Note: the PDK is modified. The flow below ran on ASAP7 with modified .lib files, in which the cells' delays, pin capacitances and power were randomly rescaled. The results are therefore not those of the original ASAP7. The other PDK files (.lef, .gds, wire RC) are unchanged.

==> src/rtl/sdi_rx_rate_scan_if.sv <==
// Receiver-facing signals of the SDI rate scanner: status from the receiver,
// one-hot rate control back to it.
interface sdi_rx_rate_scan_if;
   logic       vid_active;
   logic       trs_out;
   logic       eav_error;
   logic       sav_error;
   logic       y1_crc_error;
   logic       c1_crc_error;
   logic       rx_tg_hdn;
   logic       rx_hd_sdn;
   logic [2:0] rx_rate;

   // The scan controller owns rx_rate; the receiver owns everything else.
   modport master (
      input  vid_active, trs_out, eav_error, sav_error,
      input  y1_crc_error, c1_crc_error, rx_tg_hdn, rx_hd_sdn,
      output rx_rate
   );

   modport slave (
      output vid_active, trs_out, eav_error, sav_error,
      output y1_crc_error, c1_crc_error, rx_tg_hdn, rx_hd_sdn,
      input  rx_rate
   );
endinterface

==> src/rtl/sdi_rx_rate_scan.sv <==
// SDI receiver rate scanner: cycles 3G/HD/SD until video and clean TRS are seen,
// then holds lock with loss hysteresis; supports a manual rate override.
module sdi_rx_rate_scan #(
   parameter int DWELL_CYCLES = 65536,
   parameter int TRS_GOOD     = 8,
   parameter int LOSS_CYCLES  = 4096
) (
   input  logic                      rx_clk,
   input  logic                      rst,
   sdi_rx_rate_scan_if.master        rx,
   input  logic                      force_rate_en,
   input  logic [1:0]                force_rate,
   output logic                      locked,
   output logic [1:0]                scan_state,
   output logic [7:0]                relock_count,
   output logic [15:0]               crc_err_count
);

   localparam int DWELL_W = $clog2(DWELL_CYCLES + 1);
   localparam int TRS_W   = $clog2(TRS_GOOD + 1);
   localparam int LOSS_W  = $clog2(LOSS_CYCLES + 1);

   typedef enum logic [1:0] {
      ST_SCAN   = 2'd0,
      ST_VERIFY = 2'd1,
      ST_LOCKED = 2'd2,
      ST_LOST   = 2'd3
   } state_t;

   // Scan order is 3G -> HD -> SD -> 3G, i.e. a right rotation of the one-hot code.
   function automatic logic [2:0] rate_advance(input logic [2:0] r);
      return {r[0], r[2:1]};
   endfunction

   function automatic logic [2:0] force_onehot(input logic [1:0] fr);
      logic [2:0] oh;
      case (fr)
         2'd0:    oh = 3'b001;
         2'd1:    oh = 3'b010;
         default: oh = 3'b100;
      endcase
      return oh;
   endfunction

   function automatic logic rate_match(input logic [2:0] r, input logic tg_hdn, input logic hd_sdn);
      logic m;
      case (r)
         3'b100:  m = tg_hdn;
         3'b010:  m = ~tg_hdn & hd_sdn;
         3'b001:  m = ~hd_sdn;
         default: m = 1'b0;
      endcase
      return m;
   endfunction

   state_t              state_r, state_s;
   logic [2:0]          rate_r, rate_s;
   logic [DWELL_W-1:0]  dwell_r, dwell_s;
   logic [TRS_W-1:0]    trs_r, trs_s;
   logic [LOSS_W-1:0]   loss_r, loss_s;
   logic                locked_r, locked_s;
   logic [7:0]          relock_r, relock_s;
   logic [15:0]         crc_r, crc_s;
   logic                force_en_d_r;
   logic [1:0]          force_rate_d_r;

   logic                dwell_exp_s;
   logic                clean_trs_s;
   logic                force_evt_s;
   logic [2:0]          forced_s;
   logic [2:0]          next_rate_s;
   logic                match_s;

   // State and counter registers with synchronous reset.
   always_ff @(posedge rx_clk) begin
      if (rst) begin
         state_r        <= ST_SCAN;
         rate_r         <= 3'b100;
         dwell_r        <= '0;
         trs_r          <= '0;
         loss_r         <= '0;
         locked_r       <= 1'b0;
         relock_r       <= 8'd0;
         crc_r          <= 16'd0;
         force_en_d_r   <= 1'b0;
         force_rate_d_r <= 2'd0;
      end else begin
         state_r        <= state_s;
         rate_r         <= rate_s;
         dwell_r        <= dwell_s;
         trs_r          <= trs_s;
         loss_r         <= loss_s;
         locked_r       <= locked_s;
         relock_r       <= relock_s;
         crc_r          <= crc_s;
         force_en_d_r   <= force_rate_en;
         force_rate_d_r <= force_rate;
      end
   end

   // Next-state, rate and counter logic.
   always_comb begin
      state_s  = state_r;
      rate_s   = rate_r;
      dwell_s  = dwell_r;
      trs_s    = trs_r;
      loss_s   = loss_r;
      locked_s = locked_r;
      relock_s = relock_r;
      crc_s    = crc_r;

      dwell_exp_s = (dwell_r == DWELL_W'(DWELL_CYCLES - 1));
      clean_trs_s = rx.trs_out & ~rx.eav_error & ~rx.sav_error;
      force_evt_s = force_rate_en & (~force_en_d_r | (force_rate != force_rate_d_r));
      forced_s    = force_onehot(force_rate);
      // While forced, an expiring dwell wraps without touching the rate.
      next_rate_s = force_rate_en ? forced_s : rate_advance(rate_r);
      match_s     = rate_match(rate_r, rx.rx_tg_hdn, rx.rx_hd_sdn);

      if (force_evt_s) begin
         state_s  = ST_SCAN;
         rate_s   = forced_s;
         locked_s = 1'b0;
         dwell_s  = '0;
         trs_s    = '0;
         loss_s   = '0;
      end else begin
         if (force_rate_en) begin
            rate_s = forced_s;
         end else begin
            rate_s = rate_r;
         end

         case (state_r)
            ST_SCAN: begin
               if (rx.vid_active) begin
                  state_s = ST_VERIFY;
                  dwell_s = '0;
                  trs_s   = '0;
               end else if (dwell_exp_s) begin
                  dwell_s = '0;
                  rate_s  = next_rate_s;
               end else begin
                  dwell_s = dwell_r + DWELL_W'(1);
               end
            end
            ST_VERIFY: begin
               if (rx.eav_error | rx.sav_error | ~rx.vid_active) begin
                  state_s = ST_SCAN;
                  dwell_s = '0;
                  trs_s   = '0;
               end else if (clean_trs_s && (trs_r == TRS_W'(TRS_GOOD - 1))) begin
                  state_s  = ST_LOCKED;
                  locked_s = 1'b1;
                  dwell_s  = '0;
                  trs_s    = '0;
               end else if (dwell_exp_s) begin
                  state_s = ST_SCAN;
                  dwell_s = '0;
                  trs_s   = '0;
                  rate_s  = next_rate_s;
               end else begin
                  dwell_s = dwell_r + DWELL_W'(1);
                  trs_s   = trs_r + TRS_W'(clean_trs_s);
               end
            end
            ST_LOCKED: begin
               if ((rx.y1_crc_error | rx.c1_crc_error) && (crc_r != 16'hFFFF)) begin
                  crc_s = crc_r + 16'd1;
               end else begin
                  crc_s = crc_r;
               end
               if (~rx.vid_active | ~match_s) begin
                  state_s = ST_LOST;
                  loss_s  = '0;
               end else begin
                  state_s = ST_LOCKED;
               end
            end
            ST_LOST: begin
               // Hysteresis expiry takes priority over a same-cycle recovery.
               if (loss_r == LOSS_W'(LOSS_CYCLES - 1)) begin
                  state_s  = ST_SCAN;
                  locked_s = 1'b0;
                  loss_s   = '0;
                  dwell_s  = '0;
                  relock_s = (relock_r == 8'hFF) ? relock_r : relock_r + 8'd1;
               end else if (rx.vid_active && match_s) begin
                  state_s = ST_LOCKED;
                  loss_s  = '0;
               end else begin
                  loss_s = loss_r + LOSS_W'(1);
               end
            end
            default: begin
               state_s  = ST_SCAN;
               locked_s = 1'b0;
               dwell_s  = '0;
               trs_s    = '0;
               loss_s   = '0;
            end
         endcase
      end
   end

   assign rx.rx_rate      = rate_r;
   assign locked          = locked_r;
   assign scan_state      = state_r;
   assign relock_count    = relock_r;
   assign crc_err_count   = crc_r;

endmodule

==> src/flat_wrapper.sv <==
// flat-port wrapper written by rule: the top's interface ports become plain ports
module sdi_rx_rate_scan_flat 
#(
   parameter int DWELL_CYCLES = 65536,
   parameter int TRS_GOOD     = 8,
   parameter int LOSS_CYCLES  = 4096
)
  (rx_clk, rst, force_rate_en, force_rate, locked, scan_state, relock_count, crc_err_count, rx_vid_active, rx_trs_out, rx_eav_error, rx_sav_error, rx_y1_crc_error, rx_c1_crc_error, rx_rx_tg_hdn, rx_rx_hd_sdn, rx_rx_rate);
  sdi_rx_rate_scan_if rx_i ();
  input  logic rx_clk;
  input  logic rst;
  input  logic force_rate_en;
  input  logic [1:0] force_rate;
  output logic locked;
  output logic [1:0] scan_state;
  output logic [7:0] relock_count;
  output logic [15:0] crc_err_count;
  input wire logic [$bits(rx_i.vid_active)-1:0] rx_vid_active;
  input wire logic [$bits(rx_i.trs_out)-1:0] rx_trs_out;
  input wire logic [$bits(rx_i.eav_error)-1:0] rx_eav_error;
  input wire logic [$bits(rx_i.sav_error)-1:0] rx_sav_error;
  input wire logic [$bits(rx_i.y1_crc_error)-1:0] rx_y1_crc_error;
  input wire logic [$bits(rx_i.c1_crc_error)-1:0] rx_c1_crc_error;
  input wire logic [$bits(rx_i.rx_tg_hdn)-1:0] rx_rx_tg_hdn;
  input wire logic [$bits(rx_i.rx_hd_sdn)-1:0] rx_rx_hd_sdn;
  output wire logic [$bits(rx_i.rx_rate)-1:0] rx_rx_rate;
  assign rx_i.vid_active = rx_vid_active;
  assign rx_i.trs_out = rx_trs_out;
  assign rx_i.eav_error = rx_eav_error;
  assign rx_i.sav_error = rx_sav_error;
  assign rx_i.y1_crc_error = rx_y1_crc_error;
  assign rx_i.c1_crc_error = rx_c1_crc_error;
  assign rx_i.rx_tg_hdn = rx_rx_tg_hdn;
  assign rx_i.rx_hd_sdn = rx_rx_hd_sdn;
  assign rx_rx_rate = rx_i.rx_rate;
  sdi_rx_rate_scan #(.DWELL_CYCLES(DWELL_CYCLES), .TRS_GOOD(TRS_GOOD), .LOSS_CYCLES(LOSS_CYCLES)) u_core (.rx_clk(rx_clk), .rst(rst), .rx(rx_i), .force_rate_en(force_rate_en), .force_rate(force_rate), .locked(locked), .scan_state(scan_state), .relock_count(relock_count), .crc_err_count(crc_err_count));
endmodule
==> config.mk <==
export PLATFORM = asap7
export DESIGN_NAME = sdi_rx_rate_scan_flat
export DESIGN_NICKNAME = d
export VERILOG_FILES = /design/src/rtl/sdi_rx_rate_scan_if.sv /design/src/rtl/sdi_rx_rate_scan.sv /design/src/flat_wrapper.sv
export SDC_FILE = /design/constraint.sdc
export NUM_CORES = 1
export LEC_CHECK = 0
export BC_NLDM_LIB_FILES = /design/modified/asap7sc7p5t_AO_RVT_FF_nldm_211120.lib /design/modified/asap7sc7p5t_INVBUF_RVT_FF_nldm_220122.lib /design/modified/asap7sc7p5t_OA_RVT_FF_nldm_211120.lib /design/modified/asap7sc7p5t_SIMPLE_RVT_FF_nldm_211120.lib /design/modified/asap7sc7p5t_SEQ_RVT_FF_nldm_220123.lib
export BUFFER_PORTS_ARGS = -buffer_cell BUFx2_ASAP7_75t_R
export CAP_MARGIN = 10
export CORE_ASPECT_RATIO = 1.1
export CORE_MARGIN = 0.75
export CORE_UTILIZATION = 30
export CORNER = BC
export CTS_CLUSTER_SIZE = 12
export DETAILED_ROUTE_END_ITERATION = 10
export PLACE_DENSITY = 0.51
export SYNTH_ARGS = -nofsm -noshare
export SYNTH_HDL_FRONTEND = slang
export SYNTH_SLANG_ARGS = --single-unit
==> constraint.sdc <==
# times in ps, capacitances in fF
create_clock -name rx_clk -period 210 [get_ports rx_clk]
set_input_delay 10.5 -clock rx_clk [delete_from_list [all_inputs] [get_ports rx_clk]]
set_output_delay 10.5 -clock rx_clk [all_outputs]
set_load 3 [all_outputs]
==> asap7_excerpts/config.mk <==
# Some lines of asap7/config.mk
# The design's config.mk overrides what is set with ?=.
export DONT_USE_CELLS          = *x1p*_ASAP7* *xp*_ASAP7*
export DONT_USE_CELLS          += SDF* ICG*
export IO_PLACER_H             ?= M4
export IO_PLACER_V             ?= M5
export PLACE_DENSITY ?= 0.60
export MIN_ROUTING_LAYER       ?= M2
export MIN_CLK_ROUTING_LAYER   ?= M4
export MAX_ROUTING_LAYER       ?= M7
==> asap7_excerpts/tech.lef <==
# Some lines of asap7/lef/asap7_tech_1x_201209.lef
LAYER M1
  TYPE ROUTING ;
  DIRECTION VERTICAL ;
  PITCH 0.036 ;
  WIDTH 0.018 ;
END M1
LAYER M2
  TYPE ROUTING ;
  DIRECTION HORIZONTAL ;
  WIDTH 0.018 ;
  PITCH 0.045 0.036 ;
END M2
LAYER M3
  TYPE ROUTING ;
  DIRECTION VERTICAL ;
  PITCH 0.036 ;
  WIDTH 0.018 ;
END M3
LAYER M4
  TYPE ROUTING ;
  DIRECTION HORIZONTAL ;
  PITCH 0.048 ;
  WIDTH 0.024 ;
END M4
LAYER M5
  TYPE ROUTING ;
  DIRECTION VERTICAL ;
  PITCH 0.048 ;
  WIDTH 0.024 ;
END M5
LAYER M6
  TYPE ROUTING ;
  DIRECTION HORIZONTAL ;
  PITCH 0.064 ;
  WIDTH 0.032 ;
END M6
LAYER M7
  TYPE ROUTING ;
  DIRECTION VERTICAL ;
  PITCH 0.064 ;
  WIDTH 0.032 ;
  TYPE ROUTING ;
  DIRECTION VERTICAL ;
END M7
# Some lines of asap7/lef/asap7sc7p5t_28_R_1x_220121a.lef
SITE asap7sc7p5t
  CLASS CORE ;
  SIZE 0.054 BY 0.270 ;
END asap7sc7p5t
==> asap7_excerpts/setRC.tcl <==
# Some lines of asap7/setRC.tcl
# Resistance in kohm and capacitance in fF, per um of wire. Final timing uses extracted values instead.
set_layer_rc -layer M2 -resistance 4.62311E-02 -capacitance 1.84542E-01
set_layer_rc -layer M3 -resistance 3.63251E-02 -capacitance 1.53955E-01
set_layer_rc -layer M4 -resistance 2.03083E-02 -capacitance 1.89434E-01
set_layer_rc -layer M5 -resistance 1.93005E-02 -capacitance 1.71593E-01
set_layer_rc -layer M6 -resistance 1.18619E-02 -capacitance 1.76146E-01
set_layer_rc -layer M7 -resistance 1.25311E-02 -capacitance 1.47030E-01
set_wire_rc -signal -resistance 3.23151E-02 -capacitance 1.73323E-01
set_wire_rc -clock -resistance 5.13971E-02 -capacitance 1.44549E-01
==> asap7_excerpts/modified/cells.lib <==
/* modified .lib: these are not the original PDK's values */
/* An excerpt, not the whole library; the values are the modified ones that the flow read. Cells:
   for some kinds of gate, the type with the most total area after synthesis of run 1. Some cells of
   the worst setup path after layout of run 1 are included. Some of that path's arcs have their
   delay table, with only the index points near the path's slews and loads. Of an arc's conditions,
   only those that set its delay on the path are kept. Further tables are examples, with their first
   few index points only. Units and nominal conditions, the same in each file, are given once. Other
   cells, attributes and tables are omitted. */
/* /design/modified/asap7sc7p5t_AO_RVT_FF_nldm_211120.lib (modified) */
library (asap7sc7p5t_AO_RVT_FF_nldm_211120) {
  delay_model : table_lookup;
  capacitive_load_unit (1,ff);
  leakage_power_unit : "1pW";
  time_unit : "1ps";
  voltage_unit : "1V";
  input_threshold_pct_fall : 50;
  input_threshold_pct_rise : 50;
  nom_voltage : 0.77;
  output_threshold_pct_fall : 50;
  output_threshold_pct_rise : 50;
  slew_lower_threshold_pct_fall : 10;
  slew_lower_threshold_pct_rise : 10;
  slew_upper_threshold_pct_fall : 90;
  slew_upper_threshold_pct_rise : 90;
  lu_table_template (delay_template_7x7_x1) {
    variable_1 : input_net_transition;
    variable_2 : total_output_net_capacitance;
  }
  cell (AO21x1_ASAP7_75t_R) {
    area : 0.08748;
    leakage_power () {
      value : 164.85;
    }
    pin (Y) {
      direction : output;
      function : "(A1 * A2) + (B)";
      timing () {
        related_pin : "A1";
        timing_sense : positive_unate;
        timing_type : combinational;
        cell_rise (delay_template_7x7_x1) {
          index_1 ("5, 10, 20");
          index_2 ("0.72, 1.44, 2.88");
          values ( \
            "8.73691, 10.3487, 13.2356", \
            "9.35901, 10.9734, 13.8565", \
            "10.389, 12.0329, 14.9467" \
          );
        }
      }
    }
    pin (A1) {
      direction : input;
      capacitance : 0.868011;
    }
    pin (A2) {
      direction : input;
      capacitance : 0.887842;
    }
    pin (B) {
      direction : input;
      capacitance : 0.888248;
    }
  }
}
/* /design/modified/asap7sc7p5t_INVBUF_RVT_FF_nldm_220122.lib (modified) */
library (asap7sc7p5t_INVBUF_RVT_FF_nldm_211120) {
  lu_table_template (delay_template_7x7_x1) {
    variable_1 : input_net_transition;
    variable_2 : total_output_net_capacitance;
  }
  cell (BUFx2_ASAP7_75t_R) {
    area : 0.0729;
    leakage_power () {
      value : 95.6765;
    }
    pin (Y) {
      direction : output;
      function : "A";
    }
    pin (A) {
      direction : input;
      capacitance : 0.675139;
    }
  }
  cell (BUFx6f_ASAP7_75t_R) {
    area : 0.1458;
    pin (Y) {
      direction : output;
      function : "A";
      timing () {
        related_pin : "A";
        timing_sense : positive_unate;
        timing_type : combinational;
        cell_fall (delay_template_7x7_x1) {
          index_1 ("20, 40");
          index_2 ("2.88, 5.76, 11.52, 23.04");
          values ( \
            "18.4135, 20.2549, 23.2904, 28.7217", \
            "23.3573, 25.3008, 28.4771, 34.0256" \
          );
        }
      }
    }
    pin (A) {
      direction : input;
      capacitance : 1.5598;
    }
  }
  cell (INVx1_ASAP7_75t_R) {
    area : 0.04374;
    leakage_power () {
      value : 34.5732;
    }
    pin (Y) {
      direction : output;
      function : "!A";
      timing () {
        related_pin : "A";
        timing_sense : negative_unate;
        timing_type : combinational;
        cell_rise (delay_template_7x7_x1) {
          index_1 ("5, 10");
          index_2 ("0.72, 1.44");
          values ( \
            "4.16993, 5.75549", \
            "5.35659, 7.10565" \
          );
        }
      }
    }
    pin (A) {
      direction : input;
      capacitance : 0.888831;
    }
  }
}
/* /design/modified/asap7sc7p5t_OA_RVT_FF_nldm_211120.lib (modified) */
library (asap7sc7p5t_OA_RVT_FF_nldm_211120) {
  lu_table_template (delay_template_7x7_x1) {
    variable_1 : input_net_transition;
    variable_2 : total_output_net_capacitance;
  }
  power_lut_template (power_template_7x7_x1) {
    variable_1 : input_transition_time;
    variable_2 : total_output_net_capacitance;
  }
  cell (OA211x2_ASAP7_75t_R) {
    area : 0.11664;
    pin (Y) {
      direction : output;
      function : "(A1 * B * C) + (A2 * B * C)";
      timing () {
        related_pin : "B";
        timing_sense : positive_unate;
        timing_type : combinational;
        when : "(A1 * !A2 * C)";
        cell_rise (delay_template_7x7_x1) {
          index_1 ("10, 20, 40");
          index_2 ("1.44, 2.88, 5.76");
          values ( \
            "14.7033, 16.7142, 20.0594", \
            "16.1979, 18.2092, 21.5515", \
            "18.5363, 20.5648, 23.9513" \
          );
        }
      }
    }
    pin (A1) {
      direction : input;
      capacitance : 0.719751;
    }
    pin (A2) {
      direction : input;
      capacitance : 0.758657;
    }
    pin (B) {
      direction : input;
      capacitance : 0.581233;
    }
    pin (C) {
      direction : input;
      capacitance : 0.594857;
    }
  }
  cell (OAI21x1_ASAP7_75t_R) {
    area : 0.11664;
    leakage_power () {
      value : 125.457;
    }
    pin (Y) {
      direction : output;
      function : "(!A1 * !A2) + (!B)";
      timing () {
        related_pin : "A2";
        timing_sense : negative_unate;
        timing_type : combinational;
        cell_rise (delay_template_7x7_x1) {
          index_1 ("10, 20, 40");
          index_2 ("0.72, 1.44");
          values ( \
            "6.15786, 7.49105", \
            "7.43561, 8.95846", \
            "9.28872, 11.1483" \
          );
        }
      }
      internal_power () {
        related_pin : "B";
        when : "(!A1 * A2)";
        rise_power (power_template_7x7_x1) {
          index_1 ("5, 10, 20");
          index_2 ("0.72, 1.44, 2.88");
          values ( \
            "0.65008, 0.66265, 0.680133", \
            "0.63502, 0.642605, 0.658632", \
            "0.6352, 0.640957, 0.646954" \
          );
        }
      }
    }
    pin (A1) {
      direction : input;
      capacitance : 1.64815;
    }
    pin (A2) {
      direction : input;
      capacitance : 1.43496;
    }
    pin (B) {
      direction : input;
      capacitance : 1.83392;
    }
  }
}
/* /design/modified/asap7sc7p5t_SIMPLE_RVT_FF_nldm_211120.lib (modified) */
library (asap7sc7p5t_SIMPLE_RVT_FF_nldm_250407) {
  lu_table_template (delay_template_7x7) {
    variable_1 : input_net_transition;
    variable_2 : total_output_net_capacitance;
  }
  power_lut_template (power_template_7x7) {
    variable_1 : input_transition_time;
    variable_2 : total_output_net_capacitance;
  }
  cell (AND4x1_ASAP7_75t_R) {
    area : 0.10206;
    cell_leakage_power : 78.4952;
    leakage_power () {
      value : 78.4952;
    }
    pin (Y) {
      direction : output;
      function : "(A * B * C * D)";
      timing () {
        related_pin : "A";
        timing_sense : positive_unate;
        timing_type : combinational;
        cell_rise (delay_template_7x7) {
          index_1 ("5, 10, 20");
          index_2 ("0.72, 1.44, 2.88");
          values ( \
            "15.0371, 17.3165, 21.1428", \
            "15.9516, 18.23, 22.0467", \
            "17.9986, 20.2667, 24.0719" \
          );
        }
      }
    }
    pin (A) {
      direction : input;
      capacitance : 0.69047;
    }
    pin (B) {
      direction : input;
      capacitance : 0.644552;
    }
    pin (C) {
      direction : input;
      capacitance : 0.642717;
    }
    pin (D) {
      direction : input;
      capacitance : 0.661559;
    }
  }
  cell (NAND2x1_ASAP7_75t_R) {
    area : 0.08748;
    cell_leakage_power : 79.5949;
    leakage_power () {
      value : 79.5949;
    }
    pin (Y) {
      direction : output;
      function : "(!A) + (!B)";
      timing () {
        related_pin : "A";
        timing_sense : negative_unate;
        timing_type : combinational;
        cell_rise (delay_template_7x7) {
          index_1 ("5, 10, 20");
          index_2 ("0.72, 1.44, 2.88");
          values ( \
            "6.2815, 7.90333, 11.0559", \
            "7.60912, 9.24064, 12.4147", \
            "9.95838, 11.8996, 15.1988" \
          );
        }
      }
    }
    pin (A) {
      direction : input;
      capacitance : 1.14372;
    }
    pin (B) {
      direction : input;
      capacitance : 1.14538;
    }
  }
  cell (NOR2x1_ASAP7_75t_R) {
    area : 0.08748;
    cell_leakage_power : 89.9109;
    leakage_power () {
      value : 89.9109;
    }
    pin (Y) {
      direction : output;
      function : "(!A * !B)";
      timing () {
        related_pin : "A";
        timing_sense : negative_unate;
        timing_type : combinational;
        cell_rise (delay_template_7x7) {
          index_1 ("5, 10");
          index_2 ("0.72, 1.44, 2.88");
          values ( \
            "4.46188, 5.70414, 8.13384", \
            "5.26333, 6.54524, 8.9871" \
          );
        }
      }
    }
    pin (A) {
      direction : input;
      capacitance : 1.62327;
    }
    pin (B) {
      direction : input;
      capacitance : 1.64524;
    }
  }
  cell (OR3x1_ASAP7_75t_R) {
    area : 0.08748;
    cell_leakage_power : 157.991;
    leakage_power () {
      value : 157.991;
    }
    pin (Y) {
      direction : output;
      function : "(A) + (B) + (C)";
      internal_power () {
        related_pin : "C";
        rise_power (power_template_7x7) {
          index_1 ("5, 10");
          index_2 ("0.72, 1.44");
          values ( \
            "0.27169, 0.280581", \
            "0.264926, 0.271996" \
          );
        }
      }
    }
    pin (A) {
      direction : input;
      capacitance : 0.85634;
    }
    pin (B) {
      direction : input;
      capacitance : 0.803275;
    }
    pin (C) {
      direction : input;
      capacitance : 0.846611;
    }
  }
  cell (OR3x2_ASAP7_75t_R) {
    area : 0.10206;
    pin (Y) {
      direction : output;
      function : "(A) + (B) + (C)";
      timing () {
        related_pin : "A";
        timing_sense : positive_unate;
        timing_type : combinational;
        cell_fall (delay_template_7x7) {
          index_1 ("10, 20, 40");
          index_2 ("2.88, 5.76");
          values ( \
            "27.6737, 32.5449", \
            "30.6035, 35.4668", \
            "36.3034, 41.1821" \
          );
        }
      }
    }
    pin (A) {
      direction : input;
      capacitance : 0.857488;
    }
    pin (B) {
      direction : input;
      capacitance : 0.803206;
    }
    pin (C) {
      direction : input;
      capacitance : 0.842864;
    }
  }
  cell (OR4x1_ASAP7_75t_R) {
    area : 0.10206;
    pin (Y) {
      direction : output;
      function : "(A) + (B) + (C) + (D)";
      timing () {
        related_pin : "A";
        timing_sense : positive_unate;
        timing_type : combinational;
        cell_fall (delay_template_7x7) {
          index_1 ("5, 10, 20, 40");
          index_2 ("2.88, 5.76");
          values ( \
            "30.1625, 38.3198", \
            "31.2364, 39.3932", \
            "34.0029, 42.1663", \
            "39.2176, 47.4732" \
          );
        }
      }
    }
    pin (A) {
      direction : input;
      capacitance : 0.860578;
    }
    pin (B) {
      direction : input;
      capacitance : 0.803875;
    }
    pin (C) {
      direction : input;
      capacitance : 0.802158;
    }
    pin (D) {
      direction : input;
      capacitance : 0.82588;
    }
  }
  cell (OR4x2_ASAP7_75t_R) {
    area : 0.11664;
    pin (Y) {
      direction : output;
      function : "(A) + (B) + (C) + (D)";
      timing () {
        related_pin : "D";
        timing_sense : positive_unate;
        timing_type : combinational;
        cell_fall (delay_template_7x7) {
          index_1 ("20, 40");
          index_2 ("5.76, 11.52, 23.04");
          values ( \
            "43.6699, 52.5209, 67.8045", \
            "46.3873, 55.2524, 70.5321" \
          );
        }
      }
    }
    pin (A) {
      direction : input;
      capacitance : 0.860608;
    }
    pin (B) {
      direction : input;
      capacitance : 0.804301;
    }
    pin (C) {
      direction : input;
      capacitance : 0.801305;
    }
    pin (D) {
      direction : input;
      capacitance : 0.824927;
    }
  }
  cell (XNOR2x2_ASAP7_75t_R) {
    area : 0.16038;
    cell_leakage_power : 310.274;
    leakage_power () {
      value : 310.274;
    }
    pin (Y) {
      direction : output;
      function : "(A * B) + (!A * !B)";
      timing () {
        related_pin : "A";
        timing_sense : non_unate;
        timing_type : combinational;
        cell_rise (delay_template_7x7) {
          index_1 ("5, 10, 20");
          index_2 ("1.44, 2.88");
          values ( \
            "19.6985, 21.8526", \
            "20.7962, 22.9553", \
            "22.7173, 24.8737" \
          );
        }
      }
    }
    pin (A) {
      direction : input;
      capacitance : 1.38527;
    }
    pin (B) {
      direction : input;
      capacitance : 1.29836;
    }
  }
}
/* /design/modified/asap7sc7p5t_SEQ_RVT_FF_nldm_220123.lib (modified) */
library (asap7sc7p5t_SEQ_RVT_FF_nldm_220123) {
  lu_table_template (delay_template_7x7) {
    variable_1 : input_net_transition;
    variable_2 : total_output_net_capacitance;
  }
  power_lut_template (passive_power_template_7x1) {
    variable_1 : input_transition_time;
  }
  cell (DFFHQNx1_ASAP7_75t_R) {
    area : 0.2916;
    leakage_power () {
      value : 180.838;
    }
    pin (QN) {
      direction : output;
      function : "IQN";
      timing () {
        related_pin : "CLK";
        timing_sense : non_unate;
        timing_type : rising_edge;
        cell_fall (delay_template_7x7) {
          index_1 ("10, 20");
          index_2 ("1.44, 2.88");
          values ( \
            "37.3171, 43.095", \
            "40.0331, 45.8049" \
          );
        }
      }
    }
    pin (CLK) {
      direction : input;
      capacitance : 0.683833;
      internal_power () {
        when : "(!D * !QN)";
        fall_power (passive_power_template_7x1) {
          index_1 ("5, 10");
          values ( \
            "0.562052, 0.557515" \
          );
        }
      }
    }
    pin (D) {
      direction : input;
      capacitance : 0.813968;
    }
    ff (IQN,IQNN) {
      clocked_on : "CLK";
      next_state : "!D";
    }
  }
}
The following results are with the modified .lib, not the original.
== Cells and area after synthesis of run 1, for the excerpt's cell types ==
Instances and area
  DFFHQNx1: count 67, total area 19.537 um^2
  OAI21x1: count 25, total area 2.916 um^2
  OR3x1: count 32, total area 2.799 um^2
  INVx1: count 59, total area 2.581 um^2
  AND4x1: count 25, total area 2.552 um^2
  OR4x1: count 19, total area 1.939 um^2
  AO21x1: count 20, total area 1.750 um^2
  OA211x2: count 15, total area 1.750 um^2
  NOR2x1: count 17, total area 1.487 um^2
  NAND2x1: count 14, total area 1.225 um^2
  BUFx2: count 16, total area 1.166 um^2
  XNOR2x2: count 5, total area 0.802 um^2
  BUFx6f: count 3, total area 0.437 um^2
  OR4x2: count 2, total area 0.233 um^2
  types not in the excerpt (21): count 118, total area 13.618 um^2
  all cells: count 437, total area 54.792 um^2

== Cell delays on the worst setup path of the routed design of run 1 ==
With extracted wires. A load is pins plus wire; the timer also models wire resistance, so a delay can differ from the table's value at that load.
Start of the path
  kind: register to register
  clock arrival at the launching flip-flop: 54.0 ps
Arcs
  DFFHQNx1: arc CLK to QN, edges rise to fall, wire delay to the input 0.0 ps, slew at the input 19.6 ps, output load 2.05 fF, cell delay 42.3 ps
  OR4x2: arc D to Y, edges fall to fall, wire delay to the input 0.1 ps, slew at the input 21.0 ps, output load 5.83 fF, cell delay 43.6 ps
  OR3x2: arc A to Y, edges fall to fall, wire delay to the input 0.7 ps, slew at the input 24.9 ps, output load 4.18 fF, cell delay 33.8 ps
  OR4x1: arc A to Y, edges fall to fall, wire delay to the input 1.0 ps, slew at the input 19.1 ps, output load 3.46 fF, cell delay 35.3 ps
  BUFx6f: arc A to Y, edges fall to fall, wire delay to the input 0.2 ps, slew at the input 25.1 ps, output load 7.13 fF, cell delay 22.0 ps
  OAI21x1: arc A2 to Y, edges fall to rise, wire delay to the input 0.8 ps, slew at the input 11.8 ps, output load 0.81 fF, cell delay 6.6 ps
  OA211x2: arc B to Y, edges rise to rise, wire delay to the input 0.1 ps, slew at the input 10.3 ps, output load 1.14 fF, cell delay 14.3 ps
At the end point
  data arrival time: 254.9 ps
  required time: 257.7 ps
  setup slack: 2.7 ps

The following results are with the modified .lib, not the original.
==> metrics.md, run 1 <==
| Metric | Value |
|---|---|
| Run status | `completed` |
| Worst Skew | `3.869 ps` |
| Vias per inst | `6.675` |
| Levels on crit path | `6` |
| Critical path, cell by cell | `OR4x2 > OR3x2 > OR4x1 > BUFx6f > OAI21x1 > OA211x2` |
| Postcts setup bufs | `0` |
| Die Ht | `15.67 um` |
| Final hold vios | `0` |
| Launch point of the worst reg-to-reg path | `u_core.loss_r[3]` |
| R2r endpoint | `u_core.relock_count[3]` |
| Hold Path Stages | `4` |
| Global routing usage on M2 | `0.1289` |
| Reg power frac | `0.436` |
| Final setup vio count | `0` |
| Site row count | `52` |
| H-tree depth | `3` |
| Ant diodes | `0` |
| Largest net degree at the start of global routing | `29` |
| Cell Area, Placed | `64.37 sq um` |
| Sequential share of the synthesized area | `0.3566` |
| Initial Util | `0.3037` |
| Hold Startpoint | `force_rate[0]` |
| Final worst slack | `2.735 ps` |
| Clock transition at path regs | `21 ps` |
| Setup WS pre-CTS | `-3.869 ps` |
| Clock insertion delay at the later pin of the skew report | `55 ps` |
| Power after layout | `0.8567 mW` |
| Main synth FF type | `DFFHQNx1` |
| Top delay family on crit path | `simple AND/OR/NAND/NOR gates` |
| Ratio of final minimum period to clock period | `0.9870` |
| Slowest CP cell | `OR4x2` |
| CP required | `258 ps` |
| Fin area | `67.29 sq um` |
| CP Max Fanout | `6` |
| Sw frac | `0.3108` |
| Fin cells | `653` |
| Core box area | `180.4 sq um` |
| Layout Utilization | `0.3729` |
| Cell count after synthesis | `437` |
| FMAX | `4.825 GHz` |
| Comb power frac | `0.109` |
| Max Root-Sink Buffers | `2` |
| P_sw | `0.2663 mW` |
| Die Area | `225.5 sq um` |
| Num Clock Sinks | `67` |
| GR M3 Demand/Resource | `0.1409` |
| Syn Std Cell Area | `54.79 sq um` |
| M4 usage | `0.01765` |
| GR peak layer | `M3` |
| Hold Crit Endpoint | `u_core.force_rate_d_r[0]` |
| P_leak | `65.32 nW` |
| Routed vias | `4359` |
| Detail Placement HPWL | `880.6 um` |
| VDD IR max | `3.828 mV` |
| Crit end category | `register` |
| Initial DRC Count | `74` |
| M3 wire length | `612 um` |
| M4 routed WL | `61 um` |
| Crit path buffers/inverters | `1` |
| P&R area growth vs syn | `22.80%` |
| Post-synthesis cell type count | `35` |
| Largest stage delay on the critical path | `44 ps` |
| Int Pwr | `0.5904 mW` |
| CTS tree | `built` |
| Worst hold slack | `2.146 ps` |
| DRT Pass-1 Iters | `3` |
| Kind of critical path | `reg2reg` |
| Buffers on Ports | `42` |
| Critical path startpoint category | `register` |
| Share of cells above drive strength 1 | `0.4062` |
| DRC | `0` |
| Critical path arrival | `255 ps` |
| Yosys warns | `1` |
| Final #Nets | `557` |
| Worst Reg2Reg Path Length in Cells | `6` |
| DP Cell Count | `619` |
| Unrepaired setup endpoints after global routing | `yes` |
| First-pass GRT wire length | `1891 um` |
| Overall routing resource usage | `0.06424` |
| Root buf cell | `BUFx4` |
| Detail Route Antenna Nets | `0` |
| Vias in the first global route | `4266` |
| Syn nets | `450` |
| WL M2 | `448 um` |
| R2r setup slk | `3 ps` |
| Syn_area_per_cell | `0.1254 sq um` |
| Hold crit path type | `in2reg` |
| Yosys reg bits | `67` |
| Fin crit period | `207.3 ps` |
| Asr flop ratio synth | `0` |
| # Max-Cap Violations | `0` |
| GPL Wtd Cong | `0.5493` |
| Least-Margin Pin Slew | `69.22 ps` |
| Grt ovf | `0` |
| Routed WL | `1160 um` |
| Clk pwr share | `0.455` |
| Routed wire per std cell | `1.776 um` |
| Worst rel slew slack | `0.7837` |
| Slew Viols, Final | `0` |
| Setup TNS | `0 ps` |
| Chip width | `14.39 um` |
| CTS Buf Count | `9` |
| Pwr/cell area | `12730 nW/um^2` |
| Top-Level Pins | `43` |
==> layout by cell type (no fill, tap or decap), types with 14 or more instances in the layout <==
master / count
AND3x1: 19
AND4x1: 25
AO21x1: 20
BUFx2: 61
BUFx3: 57
DFFHQNx1: 64
INVx1: 59
NAND2x1: 14
NOR2x1: 17
OA211x2: 15
OA21x2: 15
OAI21x1: 25
OR2x2: 19
OR3x1: 28
OR4x1: 16
==> worst max-delay path by stage <==
stage / startpoint / endpoint / slack [ps]
after detailed placement: u_core.loss_r[5] / u_core.relock_count[0] / -4
after floorplan: u_core.crc_err_count[0] / u_core.crc_err_count[14] / -13
after global placement: u_core.loss_r[5] / u_core.relock_count[0] / -2
after global routing: u_core.loss_r[3] / u_core.relock_count[0] / -0.06
after CTS: u_core.loss_r[2] / u_core.relock_count[0] / 0.4
final: u_core.loss_r[3] / u_core.relock_count[3] / 3
==> logic make-up after synthesis <==
family,count (synthesis),share of synthesized area
AND/OR/NAND/NOR,184,0.3286
AO/OA/AOI/OAI,96,0.2100
buffers and inverters,83,0.08435
flip-flops,67,0.3566
XOR/XNOR,7,0.02049
==> synthesized netlist by cell type (9+ instances only) <==
master,number,share of area
DFFHQNx1,67,0.36
INVx1,59,0.047
OR3x1,32,0.051
AND4x1,25,0.047
OAI21x1,25,0.053
AO21x1,20,0.032
AND3x1,19,0.030
OR2x2,19,0.030
OR4x1,19,0.035
NOR2x1,17,0.027
BUFx2,16,0.021
OA211x2,15,0.032
OA21x2,15,0.028
NAND2x1,14,0.022
OR5x1,11,0.023
AND2x2,9,0.014
==> routing by layer <==
layer | vias up | part of all wire
M1 | 1779 | -
M2 | 2388 | 0.39
M3 | 153 | 0.53
M4 | 39 | 0.053
M5 | 0 | 0.032
M6 | 0 | 0
M7 | - | 0
==> what timing repair did <==
| action | CTS | global route |
|---|---|---|
| resized for setup | 2 | 1 |
| endpoints found under the hold margin | 19 | 0 |
| setup endpoints to repair | 3 | 4 |
| hold buffers | 18 | 0 |
| pin swaps | 2 | 5 |
==> registers in the layout, indices dropped and copies added (netlist names) <==
signal,cells
u_core.force_en_d_r,1
u_core.trs_r,4
u_core.locked,1
u_core.rx.rx_rate,3
u_core.loss_r,13
u_core.crc_err_count,16
u_core.scan_state,2
u_core.dwell_r,17
u_core.relock_count,8
u_core.force_rate_d_r,2
==> worst register-to-register path: stages (launching register included) <==
cell and delay (ps):
DFFHQNx1 42, OR4x2 44, OR3x2 35, OR4x1 36, BUFx6f 22, OAI21x1 7
OA211x2 14
==> cell type report <==
class | instances | area (sq um)
fillers | 876 | 113.2
clock inverters | 2 | 0.1458
clock buffers | 14 | 1.414
repair buffers | 120 | 9.798
multi-input cells | 287 | 30.73
flip-flops and latches | 67 | 19.58
well taps | 104 | 3.033
inverters | 59 | 2.581
==> power groups by stage <==
stage	Sequential, mW	Clock, mW	Combinational [mW]
3_5_place_dp	0.389	0	0.0869
6_report	0.373	0.390	0.0934
3_3_place_gp	0.389	0	0.0866
4_1_cts	0.373	0.396	0.0940
2_1_floorplan	0.388	0	0.0692
5_1_grt	0.374	0.411	0.0971
(Power assumes the default switching activity.)
==> run 2, diff against run 1 <==
--- a/config.mk
+++ b/config.mk
@@ -14,7 +14,7 @@
 export CORNER = BC
 export CTS_CLUSTER_SIZE = 12
 export DETAILED_ROUTE_END_ITERATION = 10
-export PLACE_DENSITY = 0.51
+export PLACE_DENSITY = 0.49
 export SYNTH_ARGS = -nofsm -noshare
 export SYNTH_HDL_FRONTEND = slang
 export SYNTH_SLANG_ARGS = --single-unit
==> constraint.sdc (replaced) <==
# times in ps, capacitances in fF
create_clock -name rx_clk -period 230 [get_ports rx_clk]
set_input_delay 11.5 -clock rx_clk [delete_from_list [all_inputs] [get_ports rx_clk]]
set_output_delay 11.5 -clock rx_clk [all_outputs]
set_load 3 [all_outputs]
The following results are with the modified .lib, not the original.
==> metrics.md, run 2 (synthesis results as in run 1) <==
| Metric | Value |
|---|---|
| Detail Route Antenna Nets | `0 (unchanged)` |
| Root buf cell | `BUFx4 (unchanged)` |
| Routed vias | `4216 (was 4359)` |
| Hold crit path type | `in2reg (unchanged)` |
| H-tree depth | `3 (unchanged)` |
| CTS tree | `built (unchanged)` |
| Final setup vio count | `0 (unchanged)` |
| DP Cell Count | `599 (was 619)` |
| Slew Viols, Final | `0 (unchanged)` |
| Vias in the first global route | `4052 (was 4266)` |
| Num Clock Sinks | `67 (unchanged)` |
| Chip width | `14.39 um (unchanged)` |
| CP Max Fanout | `8 (was 6)` |
| Final #Nets | `542 (was 557)` |
| Setup WS pre-CTS | `4.223 ps (was -3.869 ps)` |
| Share of cells above drive strength 1 | `0.3708 (was 0.4062)` |
| M4 routed WL | `71 um (was 61 um)` |
| Vias per inst | `6.608 (was 6.675)` |
| Grt ovf | `0 (unchanged)` |
| Max reg flops | `17 (unchanged)` |
| CTS Buf Count | `9 (unchanged)` |
| Most common cell after layout, fill and taps aside | `DFFHQNx1 (unchanged)` |
| Ratio of final minimum period to clock period | `0.9744 (was 0.9870)` |
| WL M2 | `504 um (was 448 um)` |
| Initial Util | `0.3037 (unchanged)` |
| First-pass GRT wire length | `1857 um (was 1891 um)` |
| FMAX | `4.462 GHz (was 4.825 GHz)` |
| Pwr/cell area | `11910 nW/um^2 (was 12730 nW/um^2)` |
| DRT Pass-1 Iters | `4 (was 3)` |
| Least-Margin Pin Slew | `84.76 ps (was 69.22 ps)` |
| Kind of critical path | `reg2reg (unchanged)` |
| Postcts setup bufs | `0 (unchanged)` |
| Filler instances | `887 (was 876)` |
| Run status | `completed (unchanged)` |
| Worst Skew | `4.051 ps (was 3.869 ps)` |
| Die Area | `225.5 sq um (unchanged)` |
| M3 wire length | `531 um (was 612 um)` |
| P_leak | `61.24 nW (was 65.32 nW)` |
| Critical path startpoint category | `register (unchanged)` |
| Initial DRC Count | `98 (was 74)` |
| Routed wire per std cell | `1.784 um (was 1.776 um)` |
| Unrepaired setup endpoints after global routing | `no (was yes)` |
| # hold bufs at CTS | `23 (was 18)` |
| Final hold vios | `0 (unchanged)` |
| Fin crit period | `224.1 ps (was 207.3 ps)` |
| Worst rel slew slack | `0.7351 (was 0.7837)` |
| Power after layout | `0.7814 mW (was 0.8567 mW)` |
| Core box area | `180.4 sq um (unchanged)` |
| Largest net degree at the start of global routing | `36 (was 29)` |
| VDD IR max | `3.378 mV (was 3.828 mV)` |
| Routed WL | `1138 um (was 1160 um)` |
| Detail Placement HPWL | `822.5 um (was 880.6 um)` |
| DRC | `0 (unchanged)` |
| Most frequent cells in the layout | `67 x DFFHQNx1, 65 x BUFx2, 59 x INVx1, 39 x BUFx3, 32 x OR3x1 (was 64 x DFFHQNx1, 61 x BUFx2, 59 x INVx1, 57 x BUFx3, 28 x OR3x1)` |
| Overall routing resource usage | `0.06380 (was 0.06424)` |
| P&R area growth vs syn | `19.72% (was 22.80%)` |
| Buffers on Ports | `42 (unchanged)` |
| Ant diodes | `0 (unchanged)` |
| Site row count | `52 (unchanged)` |
| Clock insertion delay at the later pin of the skew report | `57 ps (was 55 ps)` |
| Top-Level Pins | `43 (unchanged)` |
| Die Ht | `15.67 um (unchanged)` |
| Largest Register | `u_core.dwell_r (unchanged)` |
| Fin cells | `638 (was 653)` |
| CP required | `287 ps (was 258 ps)` |
| Max Root-Sink Buffers | `2 (unchanged)` |
| Clock transition at path regs | `23 ps (was 21 ps)` |
| Post-CTS resize count | `0 (was 2)` |
| GPL Wtd Cong | `0.5486 (was 0.5493)` |
| Setup TNS | `0 ps (unchanged)` |
| Final worst slack | `5.891 ps (was 2.735 ps)` |
| Crit end category | `register (unchanged)` |
| # Max-Cap Violations | `0 (unchanged)` |
| Worst hold slack | `3.825 ps (was 2.146 ps)` |
| Critical path arrival | `281 ps (was 255 ps)` |
run 2: metal layers:
layer / part of all wire / up-vias / global-route usage
M3: 0.47 / 151 / 0.1222
M6: 0 / 0 / 0
M5: 0.027 / 0 / 0.02221
M1: - / 1749 / -
M7: 0 / - / 0
M4: 0.062 / 31 / 0.02131
M2: 0.44 / 2285 / 0.1462
run 2: layout make-up:
class / count / area [sq um] / share of cell area
clock buffer: 10 / 1.035 / 0.01578
timing repair buffer: 105 / 8.296 / 0.1265
multi-input combinational: 287 / 30.63 / 0.4670
tap: 104 / 3.033 / 0.04623
inverter: 59 / 2.581 / 0.03934
clock inverter: 6 / 0.4811 / 0.007335
sequential: 67 / 19.54 / 0.2978
run 2: per-stage QoR:
stage	util	instance area, sq um
floorplan	-	54.79
detailed placement	0.3458	62.40
global route	0.3635	65.60
global placement	0.3458	62.40
CTS	0.3635	65.60
finish	0.3635	65.60
run 2: final timing paths:
| kind | start | to | slack (ps) | cells after the start |
|---|---|---|---|---|
| setup / recovery | u_core.loss_r[3] | u_core.relock_count[6] | 6 | 5 |
| hold / removal | rx_vid_active | u_core.trs_r[1] | 4 | 5 |
| setup reg to reg | u_core.loss_r[3] | u_core.relock_count[6] | 6 | 5 |
| hold reg to reg | u_core.dwell_r[16] | u_core.dwell_r[16] | 36 | 1 |
run 2: report_power, final:
part / internal [mW] / switching [mW]
logic: 0.0367 / 0.0483
registers: 0.337 / 0.00380
clock network: 0.135 / 0.221
total: 0.509 / 0.273
run 2: critical path, stage by stage (launching register included):
cell,delay [ps]
DFFHQNx1,49
OR4x1,45
OR3x1,35
OR4x1,51
OR4x1,32
AND3x1,10
==> run 3, diff against run 2 <==
--- a/config.mk
+++ b/config.mk
@@ -15,6 +15,7 @@
 export CTS_CLUSTER_SIZE = 12
 export DETAILED_ROUTE_END_ITERATION = 10
 export PLACE_DENSITY = 0.49
+export REMOVE_ABC_BUFFERS = 1
 export SYNTH_ARGS = -nofsm -noshare
 export SYNTH_HDL_FRONTEND = slang
 export SYNTH_SLANG_ARGS = --single-unit
The following results are with the modified .lib, not the original.
==> metrics.md, run 3 (synthesis results as in run 1) <==
| Metric | Value |
|---|---|
| Grt ovf | `0 (unchanged)` |
| Chip width | `14.39 um (unchanged)` |
| Most used cell, CP | `OR4x1 (unchanged)` |
| FMAX | `4.578 GHz (was 4.462 GHz)` |
| Top delay family on crit path | `simple AND/OR/NAND/NOR gates (unchanged)` |
| P_leak | `61.93 nW (was 61.24 nW)` |
| Routed vias | `4256 (was 4216)` |
| Num Clock Sinks | `67 (unchanged)` |
| Fin crit period | `218.5 ps (was 224.1 ps)` |
| Detail Route Antenna Nets | `0 (unchanged)` |
| Detail Placement HPWL | `826.6 um (was 822.5 um)` |
| Run status | `completed (unchanged)` |
| Vias per inst | `6.650 (was 6.608)` |
| Critical path startpoint category | `register (unchanged)` |
| CP Max Fanout | `7 (was 8)` |
| Routed WL | `1134 um (was 1138 um)` |
| Slowest CP cell | `OR4x1 (unchanged)` |
| Kind of critical path | `reg2reg (unchanged)` |
| R2r setup slk | `12 ps (was 6 ps)` |
| CTS Buf Count | `9 (unchanged)` |
| Unrepaired setup endpoints after global routing | `no (unchanged)` |
| Initial Util | `0.3037 (unchanged)` |
| Worst hold slack | `1.659 ps (was 3.825 ps)` |
| Final #Nets | `544 (was 542)` |
| Critical path arrival | `265 ps (was 281 ps)` |
| DRT Pass-1 Iters | `3 (was 4)` |
| Die Area | `225.5 sq um (unchanged)` |
| H-tree depth | `3 (unchanged)` |
| Buffers on Ports | `42 (unchanged)` |
| Most frequent cells in the layout | `67 x DFFHQNx1, 64 x BUFx2, 59 x INVx1, 41 x BUFx3, 32 x OR3x1 (was 67 x DFFHQNx1, 65 x BUFx2, 59 x INVx1, 39 x BUFx3, 32 x OR3x1)` |
| Setup WS pre-CTS | `13.86 ps (was 4.223 ps)` |
| Pwr/cell area | `11870 nW/um^2 (was 11910 nW/um^2)` |
| Initial DRC Count | `121 (was 98)` |
| Max reg flops | `17 (unchanged)` |
| Final hold vios | `0 (unchanged)` |
| Layout Utilization | `0.3649 (was 0.3635)` |
| Worst rel slew slack | `0.7425 (was 0.7351)` |
| Crit end category | `register (unchanged)` |
| Clock transition at path regs | `24 ps (was 23 ps)` |
| First-pass GRT wire length | `1855 um (was 1857 um)` |
| Largest Register | `u_core.dwell_r (unchanged)` |
| P&R area growth vs syn | `20.17% (was 19.72%)` |
| GPL Wtd Cong | `0.5449 (was 0.5486)` |
| Max Root-Sink Buffers | `2 (unchanged)` |
| Largest net degree at the start of global routing | `36 (unchanged)` |
| Top-Level Pins | `43 (unchanged)` |
| # Max-Cap Violations | `0 (unchanged)` |
| Filler instances | `903 (was 887)` |
| Slew Viols, Final | `0 (unchanged)` |
| Overall routing resource usage | `0.06259 (was 0.06380)` |
| Hold crit path type | `in2reg (unchanged)` |
| VDD IR max | `3.834 mV (was 3.378 mV)` |
| Ratio of final minimum period to clock period | `0.9498 (was 0.9744)` |
| CTS tree | `built (unchanged)` |
| Site row count | `52 (unchanged)` |
| Least-Margin Pin Slew | `82.39 ps (was 84.76 ps)` |
| DRC | `0 (unchanged)` |
| Vias in the first global route | `4228 (was 4052)` |
| Routed wire per std cell | `1.772 um (was 1.784 um)` |
| Ant diodes | `0 (unchanged)` |
| Most common cell after layout, fill and taps aside | `DFFHQNx1 (unchanged)` |
| Postcts setup bufs | `0 (unchanged)` |
| Root buf cell | `BUFx4 (unchanged)` |
| Final setup vio count | `0 (unchanged)` |
| Core box area | `180.4 sq um (unchanged)` |
| Crit path buffers/inverters | `0 (unchanged)` |
| CP required | `277 ps (was 287 ps)` |
| Critical path, cell by cell | `OR4x2 > OR4x1 > OR4x1 > OR3x1 > AOI221x1 (was OR4x1 > OR3x1 > OR4x1 > OR4x1 > AND3x1)` |
| Final worst slack | `11.55 ps (was 5.891 ps)` |
| Worst Skew | `3.883 ps (was 4.051 ps)` |
| Largest stage delay on the critical path | `53 ps (was 51 ps)` |
| Share of cells above drive strength 1 | `0.3731 (was 0.3708)` |
| Die Ht | `15.67 um (unchanged)` |
| Clock insertion delay at the later pin of the skew report | `57 ps (about the same)` |
==> run 3: cell types whose count changed in the layout (fill, tap and decap cells not counted) <==
| cell | before | now |
|---|---|---|
| INVx2 | 3 | 0 |
| BUFx2 | 65 | 64 |
| BUFx6f | 1 | 2 |
| INVx3 | 0 | 2 |
| BUFx4 | 9 | 10 |
| INVx4 | 1 | 4 |
| BUFx4f | 1 | 0 |
| BUFx3 | 39 | 41 |
| INVx5 | 1 | 0 |
| INVx6 | 1 | 0 |
==> run 3: tightest hold or removal path, cell delays in order <==
cell and delay, ps:
BUFx2 14, NOR2x1 8, AND4x1 17, AO21x1 13, AND3x1 9
==> run 3: routing by layer <==
layer	GRT usage	vias to the layer above	wire length [um]
M1	-	1753	-
M2	0.1285	2338	460
M3	0.1352	137	591
M4	0.02219	28	56
M5	0.01688	0	26
M6	0	0	0
M7	0	-	0
==> run 3: final timing paths <==
| path | cells past startpoint | end | startpoint |
|---|---|---|---|
| worst max-delay path | 5 | u_core.crc_err_count[14] | u_core.crc_err_count[3] |
| worst min-delay path | 5 | u_core.locked | rx_eav_error |
| worst max register to register | 5 | u_core.crc_err_count[14] | u_core.crc_err_count[3] |
| worst min register to register | 1 | u_core.dwell_r[16] | u_core.dwell_r[16] |
==> run 3: per-stage QoR <==
stage,instance area (sq um),power (mW),TNS (ps),cells
6_report,65.84,0.7814,0,640
3_3_place_gp,62.72,0.4317,0,602
3_5_place_dp,62.72,0.4319,0,602
2_1_floorplan,52.75,0.4114,-6.217,413
4_1_cts,65.84,0.7887,0,640
5_1_grt,65.84,0.8036,0,640
==> run 3: layout make-up <==
type | instances | area (sq um) | share of cell area
clock buffers | 10 | 1.021 | 0.01550
clock inverters | 6 | 0.4957 | 0.007529
inverters | 59 | 2.581 | 0.03919
multi-input cells | 287 | 30.63 | 0.4652
flip-flops and latches | 67 | 19.54 | 0.2967
well taps | 104 | 3.033 | 0.04606
repair buffers | 107 | 8.544 | 0.1298
==> run 3: report_power, final <==
| part | switching [mW] | internal (mW) | total, mW |
|---|---|---|---|
| logic | 0.0475 | 0.0358 | 0.0834 |
| registers | 0.00440 | 0.337 | 0.342 |
| clock network | 0.221 | 0.135 | 0.356 |
| total | 0.273 | 0.508 | 0.781 |
==> run 3: repair_timing <==
item                      in CTS  in global routing
hold buffers                  22                  0
hold endpoints to repair      21                  0
resized for setup              0                  0
